==> src/rtl/rot_pkg.sv <==
// Shared types and constants for the rotate arbiter: FSM states, datapath widths,
// and helpers for the rotate step size and the two-requester round-robin pick.
package rot_pkg;

    localparam int unsigned DATA_W   = 4;
    localparam int unsigned AMT_W    = 4;
    localparam int unsigned STEP_MAX = 3;
    localparam int unsigned SEL_W    = 2;

    typedef enum logic [1:0] {
        IDLE = 2'd0,
        ROT  = 2'd1,
        DONE = 2'd2
    } rot_state_e;

    // Largest rotate step the single-cycle rotator can apply for the remaining amount.
    function automatic logic [SEL_W-1:0] step_of(input logic [AMT_W-1:0] rem);
        logic [SEL_W-1:0] step;
        if (rem > AMT_W'(STEP_MAX)) begin
            step = SEL_W'(STEP_MAX);
        end else begin
            step = rem[SEL_W-1:0];
        end
        return step;
    endfunction

    // One-hot grant; ptr names the requester preferred on a tie.
    function automatic logic [1:0] rr_pick(input logic [1:0] valid, input logic ptr);
        logic [1:0] grant;
        grant = 2'b00;
        case (valid)
            2'b01:   grant = 2'b01;
            2'b10:   grant = 2'b10;
            2'b11:   grant = ptr ? 2'b10 : 2'b01;
            default: grant = 2'b00;
        endcase
        return grant;
    endfunction

endpackage

==> src/rtl/bshifter4b.sv <==
// 4-bit combinational right-rotator; i_sel selects a rotate of 0..3 positions.
module bshifter4b (
    input  logic [3:0] i_data,
    input  logic [1:0] i_sel,
    output logic [3:0] o_data
);

    always_comb begin
        o_data = i_data;
        case (i_sel)
            2'd0:    o_data = i_data;
            2'd1:    o_data = {i_data[0],   i_data[3:1]};
            2'd2:    o_data = {i_data[1:0], i_data[3:2]};
            2'd3:    o_data = {i_data[2:0], i_data[3]};
            default: o_data = i_data;
        endcase
    end

endmodule

==> src/rtl/rot_arbiter.sv <==
// Two-requester round-robin arbiter feeding a multi-cycle right-rotate engine.
// Optional per-requester grant counters are built when ROT_ARBITER_STATS_EN is defined.
module rot_arbiter
    import rot_pkg::*;
#(
    parameter int unsigned CNT_W = 8
) (
    input  logic              clk,
    input  logic              rst_n,
    input  logic [1:0]        req_valid,
    output logic [1:0]        req_ready,
    input  logic [DATA_W-1:0] req_data0,
    input  logic [DATA_W-1:0] req_data1,
    input  logic [AMT_W-1:0]  req_amt0,
    input  logic [AMT_W-1:0]  req_amt1,
    output logic              res_valid,
    input  logic              res_ready,
    output logic [DATA_W-1:0] res_data,
    output logic              res_id,
`ifdef ROT_ARBITER_STATS_EN
    output logic [CNT_W-1:0]  grant_cnt0,
    output logic [CNT_W-1:0]  grant_cnt1,
`endif
    output logic              busy
);

    rot_state_e        r_state;
    rot_state_e        w_state_next;
    logic              r_ptr;
    logic [DATA_W-1:0] r_data;
    logic              r_id;
    logic [AMT_W-1:0]  r_rem;

    logic [1:0]        w_grant;
    logic              w_accept;
    logic              w_gid;
    logic [DATA_W-1:0] w_sel_data;
    logic [AMT_W-1:0]  w_sel_amt;
    logic [SEL_W-1:0]  w_step;
    logic [AMT_W-1:0]  w_rem_next;
    logic [DATA_W-1:0] w_rot_data;

    // Grants are only offered while idle so a pending request is held off, not dropped.
    assign w_grant    = (r_state == IDLE) ? rr_pick(req_valid, r_ptr) : 2'b00;
    assign w_accept   = |w_grant;
    assign w_gid      = w_grant[1];
    assign w_sel_data = w_gid ? req_data1 : req_data0;
    assign w_sel_amt  = w_gid ? req_amt1 : req_amt0;

    assign w_step     = step_of(r_rem);
    assign w_rem_next = r_rem - AMT_W'(w_step);

    bshifter4b u_rot (
        .i_data (r_data),
        .i_sel  (w_step),
        .o_data (w_rot_data)
    );

    always_comb begin
        w_state_next = r_state;
        case (r_state)
            IDLE: begin
                if (w_accept) begin
                    w_state_next = (w_sel_amt == '0) ? DONE : ROT;
                end
            end
            ROT: begin
                if (w_rem_next == '0) begin
                    w_state_next = DONE;
                end
            end
            DONE: begin
                if (res_ready) begin
                    w_state_next = IDLE;
                end
            end
            default: w_state_next = IDLE;
        endcase
    end

    always_ff @(posedge clk) begin
        if (!rst_n) begin
            r_state <= IDLE;
        end else begin
            r_state <= w_state_next;
        end
    end

    always_ff @(posedge clk) begin
        if (!rst_n) begin
            r_data <= '0;
            r_id   <= 1'b0;
            r_rem  <= '0;
            r_ptr  <= 1'b0;
        end else if (w_accept) begin
            r_data <= w_sel_data;
            r_id   <= w_gid;
            r_rem  <= w_sel_amt;
            r_ptr  <= ~w_gid;
        end else if (r_state == ROT) begin
            r_data <= w_rot_data;
            r_rem  <= w_rem_next;
        end
    end

    assign req_ready = w_grant;
    assign res_valid = (r_state == DONE);
    assign res_data  = r_data;
    assign res_id    = r_id;
    assign busy      = (r_state != IDLE);

`ifdef ROT_ARBITER_STATS_EN
    logic [CNT_W-1:0] r_cnt0;
    logic [CNT_W-1:0] r_cnt1;

    always_ff @(posedge clk) begin
        if (!rst_n) begin
            r_cnt0 <= '0;
            r_cnt1 <= '0;
        end else if (w_accept) begin
            if (w_gid) begin
                r_cnt1 <= r_cnt1 + CNT_W'(1);
            end else begin
                r_cnt0 <= r_cnt0 + CNT_W'(1);
            end
        end
    end

    assign grant_cnt0 = r_cnt0;
    assign grant_cnt1 = r_cnt1;
`endif

endmodule

==> config.mk <==
export PLATFORM = asap7
export DESIGN_NAME = rot_arbiter
export DESIGN_NICKNAME = d
export VERILOG_FILES = /design/src/rtl/rot_pkg.sv /design/src/rtl/bshifter4b.sv /design/src/rtl/rot_arbiter.sv
export SDC_FILE = /design/constraint.sdc
export NUM_CORES = 1
export LEC_CHECK = 0
export ABC_AREA = 0
export BUFFER_PORTS_ARGS = -buffer_cell BUFx2_ASAP7_75t_R
export CAP_MARGIN = 20
export CORE_ASPECT_RATIO = 1.2
export CORE_MARGIN = 2.5
export CORE_UTILIZATION = 35
export CORNER = BC
export CTS_CLUSTER_DIAMETER = 25
export DETAILED_ROUTE_END_ITERATION = 7
export PLACE_DENSITY = 0.57
export SYNTH_ARGS = -nofsm -noshare
export SYNTH_HDL_FRONTEND = slang
export SYNTH_SLANG_ARGS = --single-unit
==> constraint.sdc <==
# times in ps, capacitances in fF
create_clock -name clk -period 478 [get_ports clk]
set_clock_uncertainty 20 [all_clocks]
set_input_delay 95.6 -clock clk [delete_from_list [all_inputs] [get_ports clk]]
set_output_delay 95.6 -clock clk [all_outputs]
set_load 2 [all_outputs]
==> metrics list, run 1 <==
- Setup repair after global routing left no endpoint under its margin.
- Post-CTS repair timing setup buffer count: 0
* Max frequency: approximately 3300 MHz
* Pwr Total: 0.244 mW
- Switching power: 0.104 mW
- Before antenna repair, the detailed router went through 2 iterations.
* Setup Slack @ Placement: roughly 180 ps
* Total M4 wirelength after detailed routing: ~49 um
- The number of pins exceeding their max-slew limit in the final report was 0.
- Startpoint of the lowest-slack register-to-register path: r_state[0]
* Share of total power consumed by net switching: ~43%
* Final core area utilization: around 46%
* Power per Cell Area: approximately 15000 nW/um^2
- Hold Violations, Final: 0
* Worst VDD drop: around 3000 uV
* Mapped Nets: roughly 140
- GRT overflow: 0
* Global-route wire length before repair: about 530 um
- Combinational power share: 58.3%
- The synthesized netlist occupies a cell area of around 13 um^2.
- Weighted congestion reported at the end of routability-driven placement: 0.474
- 30 I/O pins were placed.
* Cell count of the worst reg-to-reg path: 5
- Die ar.: roughly 130 um^2
* Antenna-violating nets left: 0
* Total track usage: roughly 3.3%
- Post-synth cell types: 26
- Sum of negative setup slack: 0 ps
- After the first detailed-routing iteration, the DRC count stood at 27.
- The run finished with clean final reports.
* Hold Crit Endpoint: res_id
- Nature of the critical path startpoint: input pin
- Clock tree synthesis inserted a total of 3 buffers.
* Clock input transition at the sequential cells of the worst setup and hold paths: 17 ps
- Share of cells above drive strength 1: just over 40%
- Final-stage net count: 167
* Relative area change from synthesis to final layout: 23.8%
- TritonCTS clock tree: built
- The tool flagged a number of max-cap violations equal to 0.
- WP data arrival: 184 ps
- Final clock period utilization by the worst path: 62.6%
- Across all setup checks in the final design, the least slack found is roughly 180 ps.
- Synthesized instance count: approximately 120
- Largest fanout on the critical path: 8
* Antenna diode instance count: 0
- After detailed routing, the number of vias per cell comes to 5.97.
- Routed length on M2: between 100 and 150 um
- Headroom to the max-slew limit came out at between 80% and 90%.
- Maximum root-to-sink buffer count: 2
- The worst path needs roughly 300 ps of the cycle, external delays included.
* Required time at the endpoint of the critical path: about 360 ps
* Library cell used as clock root buffer: BUFx2_ASAP7_75t_R
- Along the worst hold path, the cell count comes to 2.
- The initial utilization of the core area, before any placement, comes to a little under two fifths.
- For this run, the number of Yosys warnings is 1.
- At the later pin of the worst-skew pair, clock insertion delay measures ~30 ps.
- From bottom edge to top edge, the die measures approximately 12 um.
- Synthesis inferred 12 register bits.
- The analysis attributes to cell leakage a power of between 9 and 10 nW.
- In the routed design, unresolved DRC markers number 0.
- Crit path capture type: primary output
- Endpoint of the worst-slack reg-to-reg timing path: res_data[1]
* Clock sink count: 12
- # H-tree levels: 1
* I/O Buffers: 29
- Per report_power, the clock group accounts for around 8.7% of the total.
* Sequential element share of the synthesized area: 26.0%
* HPWL after detailed placement: 287 um
- Worst Tran Pin Value: 62.9 ps
* Via count of the first global-routing pass: 1099
- Number of buffers inserted for hold repair after clock tree synthesis: 0
- The core region is around 36 um^2.
- Detail Route M3 WL: approximately 150 um
* Average cell area after synthesis: approximately 0.11 um^2
- Internal power comes to ~0.14 mW.
- DR vias: 1147
- The worst hold path begins at res_id.
- From left edge to right edge, the die measures between 10 and 15 um.
* WL/cell: 1.75 um
- Entering global routing, the biggest net connects 13 pins.
* Number of gates resized after cts: 0
- Per report_power, the sequential group accounts for between 30% and 40% of the total.
* Setup violations, final: 0
* Worst-case register-to-register setup slack: about 270 ps
- The initialized floorplan defines 24 standard-cell rows.
- Worst hold path class: reg -> reg
- For this block, the routed nets add up to ~340 um of wire.
* WS Path Type: in -> out
[power groups by stage]
stage | Sequential, mW | Combinational [mW] | Clock (mW)
after floorplan | 0.0749 | 0.130 | 0
after global placement | 0.0820 | 0.143 | 0
after detailed placement | 0.0820 | 0.143 | 0
after CTS | 0.0805 | 0.143 | 0.0211
after global routing | 0.0818 | 0.149 | 0.0227
final | 0.0805 | 0.142 | 0.0211
[cell families after synthesis]
| group | count (synthesis) | share of synthesized area (%) |
|---|---|---|
| AND/OR/NAND/NOR | 38 | 28.0 |
| flip-flops | 12 | 26.0 |
| XOR/XNOR | 1 | 1.19 |
| AO/OA/AOI/OAI | 42 | 34.2 |
| buffers and inverters | 25 | 10.6 |
[metal layers]
layer	GRT usage [%]	share of wire, %	up-vias
M1	-	-	475
M2	6.25	34	586
M3	6.04	45	69
M4	2.64	15	17
M5	1.52	6.0	0
M6	0	0	0
M7	0	0	-
[layout make-up]
class	instances	area [um^2]
clock buffer	3	0.219
fill	209	19.7
inverter	19	0.904
multi-input combinational	81	8.53
sequential	12	3.50
tap	48	1.40
timing repair buffer	29	2.11
[worst max-delay path by stage]
stage          slack [ps]         start            to  cells past startpoint
2_1_floorplan         203  req_valid[1]  req_ready[0]                      4
3_3_place_gp          180  req_valid[0]  req_ready[1]                      5
3_5_place_dp          179  req_valid[0]  req_ready[1]                      5
4_1_cts               178  req_valid[0]  req_ready[1]                      5
5_1_grt               175  req_valid[0]  req_ready[1]                      5
6_report              179  req_valid[0]  req_ready[1]                      5
[stage by stage]
stage	cell area, um^2	hold WS, ps	cells
2_1_floorplan	13.5	32.4	118
3_3_place_gp	16.4	31.3	189
3_5_place_dp	16.4	31.3	189
4_1_cts	16.7	31.9	192
5_1_grt	16.7	34.1	192
6_report	16.7	31.9	192
[flip-flops by register name, indices dropped and copies added, names as in the netlist]
register,count
r_rem,4
res_data,4
r_state,2
r_ptr,1
res_id,1
[placed cells by master, fill, tap and decap left out]
| cell | n |
|---|---|
| AND2x6_ASAP7_75t_R | 1 |
| NAND2x1_ASAP7_75t_R | 6 |
| AO221x1_ASAP7_75t_R | 5 |
| OR5x1_ASAP7_75t_R | 2 |
| AND2x2_ASAP7_75t_R | 9 |
| OAI21x1_ASAP7_75t_R | 2 |
| XOR2x2_ASAP7_75t_R | 1 |
| NOR2x1_ASAP7_75t_R | 1 |
| OR4x1_ASAP7_75t_R | 2 |
| DFFHQNx1_ASAP7_75t_R | 12 |
| OA21x2_ASAP7_75t_R | 4 |
| INVx1_ASAP7_75t_R | 18 |
| NAND3x2_ASAP7_75t_R | 1 |
| AO32x1_ASAP7_75t_R | 1 |
| AO21x1_ASAP7_75t_R | 15 |
| INVx6_ASAP7_75t_R | 1 |
| OR3x1_ASAP7_75t_R | 6 |
| AND3x1_ASAP7_75t_R | 6 |
| AND4x1_ASAP7_75t_R | 3 |
| AOI21x1_ASAP7_75t_R | 4 |
| BUFx2_ASAP7_75t_R | 32 |
| OA211x2_ASAP7_75t_R | 9 |
| AND3x2_ASAP7_75t_R | 1 |
| AOI22x1_ASAP7_75t_R | 2 |
[Yosys cell counts]
library cell	number	area (um^2)
OA211x2_ASAP7_75t_R	9	1.05
OR4x1_ASAP7_75t_R	2	0.204
AND2x6_ASAP7_75t_R	1	0.175
AND4x1_ASAP7_75t_R	3	0.306
AO221x1_ASAP7_75t_R	5	0.729
AND3x1_ASAP7_75t_R	6	0.525
AND3x2_ASAP7_75t_R	1	0.102
OR5x1_ASAP7_75t_R	2	0.233
OR3x1_ASAP7_75t_R	6	0.525
BUFx2_ASAP7_75t_R	4	0.292
NAND3x2_ASAP7_75t_R	1	0.292
AO32x1_ASAP7_75t_R	1	0.117
OA21x2_ASAP7_75t_R	4	0.408
DFFHQNx1_ASAP7_75t_R	12	3.50
BUFx6f_ASAP7_75t_R	1	0.146
AOI22x1_ASAP7_75t_R	2	0.292
INVx1_ASAP7_75t_R	18	0.787
OAI21x1_ASAP7_75t_R	2	0.233
XOR2x2_ASAP7_75t_R	1	0.160
AND2x2_ASAP7_75t_R	9	0.787
AO21x1_ASAP7_75t_R	15	1.31
NAND2x1_ASAP7_75t_R	6	0.525
NOR2x1_ASAP7_75t_R	1	0.0875
AOI21x1_ASAP7_75t_R	4	0.467
BUFx3_ASAP7_75t_R	1	0.0875
INVx6_ASAP7_75t_R	1	0.117
[worst max-delay path: stages]
cell and delay, ps:
BUFx2_ASAP7_75t_R 16, NAND2x1_ASAP7_75t_R 16, NAND3x2_ASAP7_75t_R 28, INVx6_ASAP7_75t_R 10, BUFx2_ASAP7_75t_R 17
Note: power is estimated with default switching activity, not from simulation.
==> run 2: changes to the inputs <==
- ABC_AREA: 0 -> 1
- PLACE_DENSITY: 0.57 -> 0.55
- clock period: 478 -> 290 ps (I/O delays scaled with it)
==> run 2 against run 1 <==
Compared with the run above: cell area is 18% higher; critical path depth is 1 lower; non-clock buffer count stayed put; final cell count is 18% higher; utilization is 2.3 points lower; hold slack worse by 1.1 ps; sequential share of layout area is 3.2 points lower; clock power is 110% higher; synthesized cell count is 24% higher; critical path type is now reg -> out; largest power group unchanged.
==> metrics list, run 2 <==
* Post-synthesis instance area: 16.5 um^2 (was 13.5 um^2)
* Number of buffers inserted for hold repair after clock tree synthesis: 0 (unchanged)
* Final clock period utilization by the worst path: just over 90%
- Number of pins with negative max-slew slack in the final report: 0 (unchanged)
* Hold Crit Endpoint: res_data[1] (was res_id)
- The data arrival time at the worst-slack endpoint was 188 ps (was 184 ps).
* Most common cell after layout, fill and taps aside: BUFx2_ASAP7_75t_R (unchanged)
- Power per Cell Area: 18600 nW/um^2 (was 14600 nW/um^2)
- Worst slew slack as a fraction of its limit: 82.0% (was 80.4%)
- Hold path start: rst_n (was res_id)
- The CTS buffer count was 3 (unchanged).
- Global-route wire length before repair: 583 um (was 528 um)
- The most frequently used flop master after synthesis is DFFHQNx1_ASAP7_75t_R (unchanged).
- The gate count of the mapped netlist was 146 (was 118).
* Library cell used as clock root buffer: BUFx2_ASAP7_75t_R (unchanged)
- Cell count of the worst reg-to-reg path: 6 (was 5)
* WS Path Type: reg -> out (was in -> out)
* Final hold slack: 30.8 ps (was 31.9 ps)
- The synthesized netlist net count was 167 (was 139).
* Total of max-cap violations: 0 (unchanged)
* DR vias: 1222 (was 1147)
* Status: finished clean (unchanged)
- The maximum root-to-sink buffer count is 2 (unchanged).
- Worst hold path class: in -> reg (was reg -> reg)
- The post-synthesis area per instance is 0.113 um^2 (was 0.114 um^2).
- The largest family of logic cells by synthesized area was compound AO/OA/AOI/OAI gates (unchanged).
* Via density: 5.41 (was 5.97)
- The per-cell routed wire length is 1.56 um (was 1.75 um).
- The routability congestion estimate came to 0.499 (was 0.474).
* Share of cells above drive strength 1: 30.8% (was 41.0%)
- Leak Pwr: 10.5 nW (was 9.37 nW)
- Clock input transition at the sequential cells of the worst setup and hold paths: 18 ps (was 17 ps)
* Total M4 wirelength after detailed routing: 32 um (was 49 um)
- The share of synthesized cell area in and, or, nand and nor gates was 31.5% (was 28.0%).
* GRT overflow: 0 (unchanged)
- XOR/XNOR Fraction of Synth Area: 0% (was 1.19%)
* Arithmetic-cell share of the synthesized area counting full adders, half adders and majority gates: 0% (unchanged)
- Worst-Skew Late Latency: 31 ps (was 30 ps)
- The most common cell in the synthesized netlist was OAI21x1_ASAP7_75t_R (was INVx1_ASAP7_75t_R).
* Cell Rows: 27 (was 24)
* Max frequency: 3750 MHz
* TritonCTS clock tree: built (unchanged)
* Setup violations, final: 0 (unchanged)
- The total I/O pin count came to 30 (unchanged).
- Endpoint of the worst-slack reg-to-reg timing path: res_data[0] (was res_data[1])
- Starting utilization of the core area: 36.4% (was 37.0%)
- The number of nets at the end of the flow was 194 (was 167).
* Commonest cells post-synth: OAI21x1_ASAP7_75t_R, INVx1_ASAP7_75t_R, NAND2x1_ASAP7_75t_R (was INVx1_ASAP7_75t_R, AO21x1_ASAP7_75t_R, DFFHQNx1_ASAP7_75t_R)
* Leading cell types by total area after synthesis: DFFHQNx1_ASAP7_75t_R, OAI21x1_ASAP7_75t_R, NAND2x1_ASAP7_75t_R (was DFFHQNx1_ASAP7_75t_R, AO21x1_ASAP7_75t_R, OA211x2_ASAP7_75t_R)
* Number of warnings issued by yosys: 1 (unchanged)
- The startpoint type of the worst setup path is a register (was input pin).
- Overall routed net length: 352 um (was 336 um)
* Die Wd: 11.3 um (was 10.7 um)
- Relative area change from synthesis to final layout: 19.6% (was 23.8%)
- # H-tree levels: 1 (unchanged)
- The final setup TNS came to 0 ps (unchanged).
- The number of detailed-route iterations in the first pass is 2 (unchanged).
- Crit path capture type: primary output (unchanged)
- Post-CTS repair timing setup buffer count: 0 (unchanged)
* Antenna-violating nets left: 0 (unchanged)
* Antenna diode instance count: 0 (unchanged)
- The floorplan die area came to 141 um^2 (was 126 um^2).
- The number of design-rule violations left by the first detailed-router iteration was 23 (was 27).
- Routed length on M2: 116 um (was 115 um)
* HPWL after detailed placement: 315 um (was 287 um)
* Top-area cell type share of the netlist area: 21.3% (was 26.0%)
- Worst Tran Pin Value: 57.5 ps (was 62.9 ps)
- The count of final hold-check violations came to 0 (unchanged).
- Required time at the endpoint of the critical path: 212 ps (was 362 ps)
- Area leader, netlist: DFFHQNx1_ASAP7_75t_R (unchanged)
- The post-CTS resize count came to 0 (unchanged).
- The number of sinks handled by clock tree synthesis was 12 (unchanged).
- The total global routing track utilization was 3.23% (was 3.33%).
* Worst Hold Depth: 3 (was 2)
- The DRC violations left came to 0 (unchanged).
- The final-layout fill cell count was 255 (was 209).
* #FFs+latches synth: 12 (unchanged)
- I/O Buffers: 29 (unchanged)
- Commonest cells after routing, fill and taps aside: BUFx2_ASAP7_75t_R, OAI21x1_ASAP7_75t_R, INVx1_ASAP7_75t_R, NAND2x1_ASAP7_75t_R, DFFHQNx1_ASAP7_75t_R (was BUFx2_ASAP7_75t_R, INVx1_ASAP7_75t_R, AO21x1_ASAP7_75t_R, DFFHQNx1_ASAP7_75t_R).
- The post-synthesis sequential area ratio is 21.3% (was 26.0%).
- The routed design could run at a clock period as short as between 200 and 300 ps.
- The minimum setup slack among reg-to-reg paths was 76 ps (was 271 ps).
- Die height: 12.5 um (was 11.8 um)
* Startpoint of the lowest-slack register-to-register path: r_state[1] (was r_state[0])
- RSZ-0062 raised after global routing: false (unchanged)
- Largest fanout on the critical path: 7 (was 8)
* Worst VDD drop: 1970 uV (was 2980 uV)
- The fraction of registers with async set/reset came to 0% (unchanged).
- Via count of the first global-routing pass: 1255 (was 1099)
- The M3 wirelength from detailed routing came to 174 um (was 150 um).
- The largest net degree at the start of global routing was 12 (was 13).
- The area of the core was 45.3 um^2 (was 36.4 um^2).
* Post-synth cell types: 26 (unchanged)
- The post-synthesis compound-gate area fraction is 34.1% (was 34.2%).
[run 2: cell count changes after synthesis, moves of 6 or more]
cell,change
AND2x2_ASAP7_75t_R,-6
AO21x1_ASAP7_75t_R,-12
INVx1_ASAP7_75t_R,+6
NAND2x1_ASAP7_75t_R,+10
NOR2x1_ASAP7_75t_R,+8
OA211x2_ASAP7_75t_R,-8
OAI21x1_ASAP7_75t_R,+25
OR3x1_ASAP7_75t_R,-6
[run 2: kinds of logic after synthesis]
logic type | after synthesis
DFF | 12
and+or+nand+nor | 49
buffers and inverters | 36
AOI/OAI and AO/OA | 49
[run 2: per-layer routing]
metal | GRT usage [%] | part of all wire [%]
M6 | 0 | 0
M7 | 0 | 0
M4 | 1.70 | 9.1
M3 | 6.82 | 49
M5 | 1.84 | 8.0
M2 | 5.39 | 33
[run 2: power breakdown]
part | switching, mW | total, mW | leakage [nW] | internal (mW)
Combinational | 0.126 | 0.206 | 8.32 | 0.0803
Sequential | 0.0263 | 0.115 | 1.93 | 0.0890
Clock | 0.0228 | 0.0450 | 0.217 | 0.0222
Total | 0.175 | 0.366 | 10.5 | 0.192
[run 2: critical path: stages (launching register included)]
cell                  delay (ps)
DFFHQNx1_ASAP7_75t_R          61
INVx1_ASAP7_75t_R             18
OR4x1_ASAP7_75t_R             44
INVx1_ASAP7_75t_R             15
BUFx2_ASAP7_75t_R             18
[run 2: how the worst max path moves through the flow]
stage / startpoint / end / slack [ps] / depth (start not counted)
CTS: r_state[1] / req_ready[0] / 22 / 4
detailed placement: req_valid[1] / req_ready[0] / 47 / 6
floorplan: req_valid[1] / req_ready[0] / 88 / 5
global route: r_state[1] / req_ready[0] / 16 / 4
finish: r_state[1] / req_ready[0] / 24 / 4
global placement: req_valid[1] / req_ready[0] / 48 / 6
[run 2: through the flow]
stage          power (mW)  std cells  worst slack (ps)  area, um^2  util, %
2_1_floorplan       0.305        146              88.0        16.5        -
3_3_place_gp        0.325        222              47.7        19.3     42.7
3_5_place_dp        0.326        222              46.5        19.3     42.7
4_1_cts             0.370        226              22.1        19.7     43.5
5_1_grt             0.383        226              16.0        19.7     43.5
6_report            0.366        226              23.5        19.7     43.5
[run 2: area by class of cell]
| class | count | area [um^2] | area share (%) |
|---|---|---|---|
| repair buffers | 29 | 2.11 | 10.7 |
| multi-input cells | 98 | 10.8 | 54.9 |
| clock buffers | 4 | 0.335 | 1.70 |
| well taps | 54 | 1.57 | 8.00 |
| inverters | 29 | 1.36 | 6.89 |
| flip-flops and latches | 12 | 3.50 | 17.8 |
==> run 3: changes to the inputs <==
- CORE_UTILIZATION: 35 -> 54
- PLACE_DENSITY: 0.55 -> 0.79
==> run 3 against run 2 <==
Compared with the run above: global-route usage is 0.44 points higher; clock power is 2% lower; register-to-register slack better by 5 ps; sequential share of layout area is 0.32 points higher; hold slack better by 0.12 ps; cell area is 1.8% lower; non-clock buffer count stayed put; fmax is 0.17% lower; critical endpoint unchanged; die area is 21% lower; critical path depth stayed put; via count is 0.49% lower; critical path type unchanged.
==> metrics list, run 3 (synthesis results as in run 2) <==
- Clock network fraction of total power: 12.1% (was 12.3%)
- Number of gates resized after cts: 0 (unchanged)
- The cell type of the slowest stage on the worst timing path is DFFHQNx1_ASAP7_75t_R (unchanged).
- Slowest cell delay on critical path: 61 ps (about the same)
* Leak Pwr: 10.5 nW (unchanged)
* Cell class contributing the biggest share of worst-path delay: flip-flops (unchanged)
* Crit path time final: 267 ps (was 266 ps)
- Share of cells above drive strength 1: 30.8% (unchanged)
- RSZ-0062 raised after global routing: false (unchanged).
- Max frequency: 3750 MHz (about the same)
- The horizontal die dimension came to 10.0 um (was 11.3 um).
- Commonest cells after routing, fill and taps aside: BUFx2_ASAP7_75t_R, OAI21x1_ASAP7_75t_R, INVx1_ASAP7_75t_R, NAND2x1_ASAP7_75t_R, DFFHQNx1_ASAP7_75t_R (unchanged).
- Nature of the critical path startpoint: register (unchanged)
- The type of destination of the critical path is a primary output (unchanged).
- Power per Cell Area: 18900 nW/um^2 (was 18600 nW/um^2)
- The initial core utilization is 58.4% (was 36.4%).
- The final setup TNS is 0 ps (unchanged).
- Post-CTS repair timing setup buffer count: 0 (unchanged)
- Worst VDD drop: 7820 uV (was 1970 uV)
- The number of antenna-violating nets in the routed design was 0 (unchanged).
* Clock sink count: 12 (unchanged)
- Via count of the first global-routing pass: 1258 (was 1255)
- Number of buffers inserted for hold repair after clock tree synthesis: 0 (unchanged)
* TritonCTS clock tree: built (unchanged)
- The total I/O pin count came to 30 (unchanged).
- WL/cell: 1.54 um (was 1.56 um)
- Worst-case register-to-register setup slack: 82 ps (was 76 ps)
- The buffers plus inverters on the worst setup path was 3 (unchanged).
* Library cell used as clock root buffer: BUFx2_ASAP7_75t_R (unchanged)
* Dominant cell type by count on the critical path: INVx1_ASAP7_75t_R (unchanged)
- Sequential group share of total power: 31.6% (was 31.5%)
- The number of detailed-route iterations in the first pass came to 4 (was 2).
* Status: finished clean (unchanged)
- Worst hold path class: in -> reg (unchanged)
* Cell chain of the critical path: INVx1 -> OR4x1 -> INVx1 -> BUFx2 (unchanged)
- Final-stage net count: 194 (unchanged)
- The DRC violations left is 0 (unchanged).
- Switching power: 0.173 mW (was 0.175 mW)
- Worst slew slack as a fraction of its limit: 82.4% (was 82.0%)
- The slew at the pin with the worst max-slew slack is 56.4 ps (was 57.5 ps).
- Maximum root-to-sink buffer count: 2 (unchanged)
* Pin count of the biggest net entering global routing: 12 (unchanged)
- Largest fanout on the critical path: 7 (unchanged)
- GRT overflow: 0 (unchanged)
* Share of total power consumed by net switching: 47.5% (was 47.7%)
- Cell Rows: 21 (was 27)
* Final core area utilization: 68.6% (was 43.5%)
* Hold Violations, Final: 0 (unchanged)
- Relative area change from synthesis to final layout: 17.4% (was 19.6%)
- The port buffer count was 29 (unchanged).
* Overall routed net length: 330 um (was 352 um)
- Die height: 11.0 um (was 12.5 um)
* Number of pins with negative max-slew slack in the final report: 0 (unchanged)
* Weighted congestion reported at the end of routability-driven placement: 0.482 (was 0.499)
* WP data arrival: 189 ps (was 188 ps)
- HPWL after detailed placement: 298 um (was 315 um)
- Total of max-cap violations: 0 (unchanged)
- Setup violations, final: 0 (unchanged)
- Most common cell after layout, fill and taps aside: BUFx2_ASAP7_75t_R (unchanged)
- The maximum level of the CTS H-tree was 1 (unchanged).
- Total track usage: 3.67% (was 3.23%)
- The number of design-rule violations left by the first detailed-router iteration is 12 (was 23).
- Global-route wire length before repair: 544 um (was 583 um)
* Final clock period utilization by the worst path: 92.0% (was 91.9%)
* Core ar.: 28.2 um^2 (was 45.3 um^2)
- The floorplan die area came to 111 um^2 (was 141 um^2).
- The total inserted antenna cells is 0 (unchanged).
- Clock buffer count from CTS: 3 (unchanged)
- The clock-pin slew of the registers on the worst-case setup and hold paths is 18 ps (about the same).
* Combinational power share: 56.3% (was 56.2%)
* Required time at the endpoint of the critical path: 212 ps (about the same)
- Via density: 5.68 (was 5.41)
- Worst-Skew Late Latency: 30 ps (was 31 ps)
* Internal power summed over all cells: 0.191 mW (was 0.192 mW)
- WS Path Type: reg -> out (unchanged)
- DR vias: 1216 (was 1222)
run 3: cell counts in the layout (fill, tap and decap cells not counted):
No cell type changed its count.
run 3: final timing paths:
check | startpoint | endpoint | cells after the start
worst max-delay path | r_state[1] | req_ready[0] | 4
worst min-delay path | rst_n | res_data[0] | 3
worst max register to register | r_state[1] | res_data[3] | 6
worst min register to register | res_id | res_id | 2
run 3: power groups by stage:
stage          sequential, mW  clock [mW]  combinational [mW]
2_1_floorplan           0.111           0               0.194
3_3_place_gp            0.117           0               0.205
3_5_place_dp            0.117           0               0.207
4_1_cts                 0.115      0.0446               0.207
5_1_grt                 0.116      0.0466               0.216
6_report                0.115      0.0441               0.205
run 3: area by class of cell:
| type | instances | area (um^2) |
|---|---|---|
| inverter | 29 | 1.36 |
| clock buffer | 4 | 0.335 |
| timing repair buffer | 29 | 2.11 |
| tap | 42 | 1.22 |
| fill | 170 | 8.84 |
| multi-input combinational | 98 | 10.8 |
| sequential | 12 | 3.50 |
run 3: worst register-to-register path, delay by kind of cell (launching register included):
kind                   cells  stage delay (ps)
buffers and inverters      1               17
DFF                        1               59
and+or+nand+nor            2               32
AOI/OAI and AO/OA          3               73
run 3: metal layers:
metal	global-route usage [%]	wire length (um)	share of wire, %	vias up
M1	-	-	-	529
M2	6.19	102	31	600
M3	7.67	164	50	67
M4	2.20	38	12	20
M5	1.89	25	7.6	0
M6	0	0	0	0
M7	0	0	0	-
run 3: through the flow:
step / instance area (um^2) / hold WS [ps] / worst slack, ps / power, mW / instances
6_report: 19.3 / 30.9 / 23.1 / 0.365 / 214
5_1_grt: 19.3 / 30.6 / 16.8 / 0.379 / 214
4_1_cts: 19.3 / 30.2 / 22.6 / 0.367 / 214
3_5_place_dp: 19.0 / 31.8 / 46.1 / 0.324 / 210
3_3_place_gp: 19.0 / 31.5 / 48.1 / 0.322 / 210
2_1_floorplan: 16.5 / 33.9 / 88.0 / 0.305 / 146
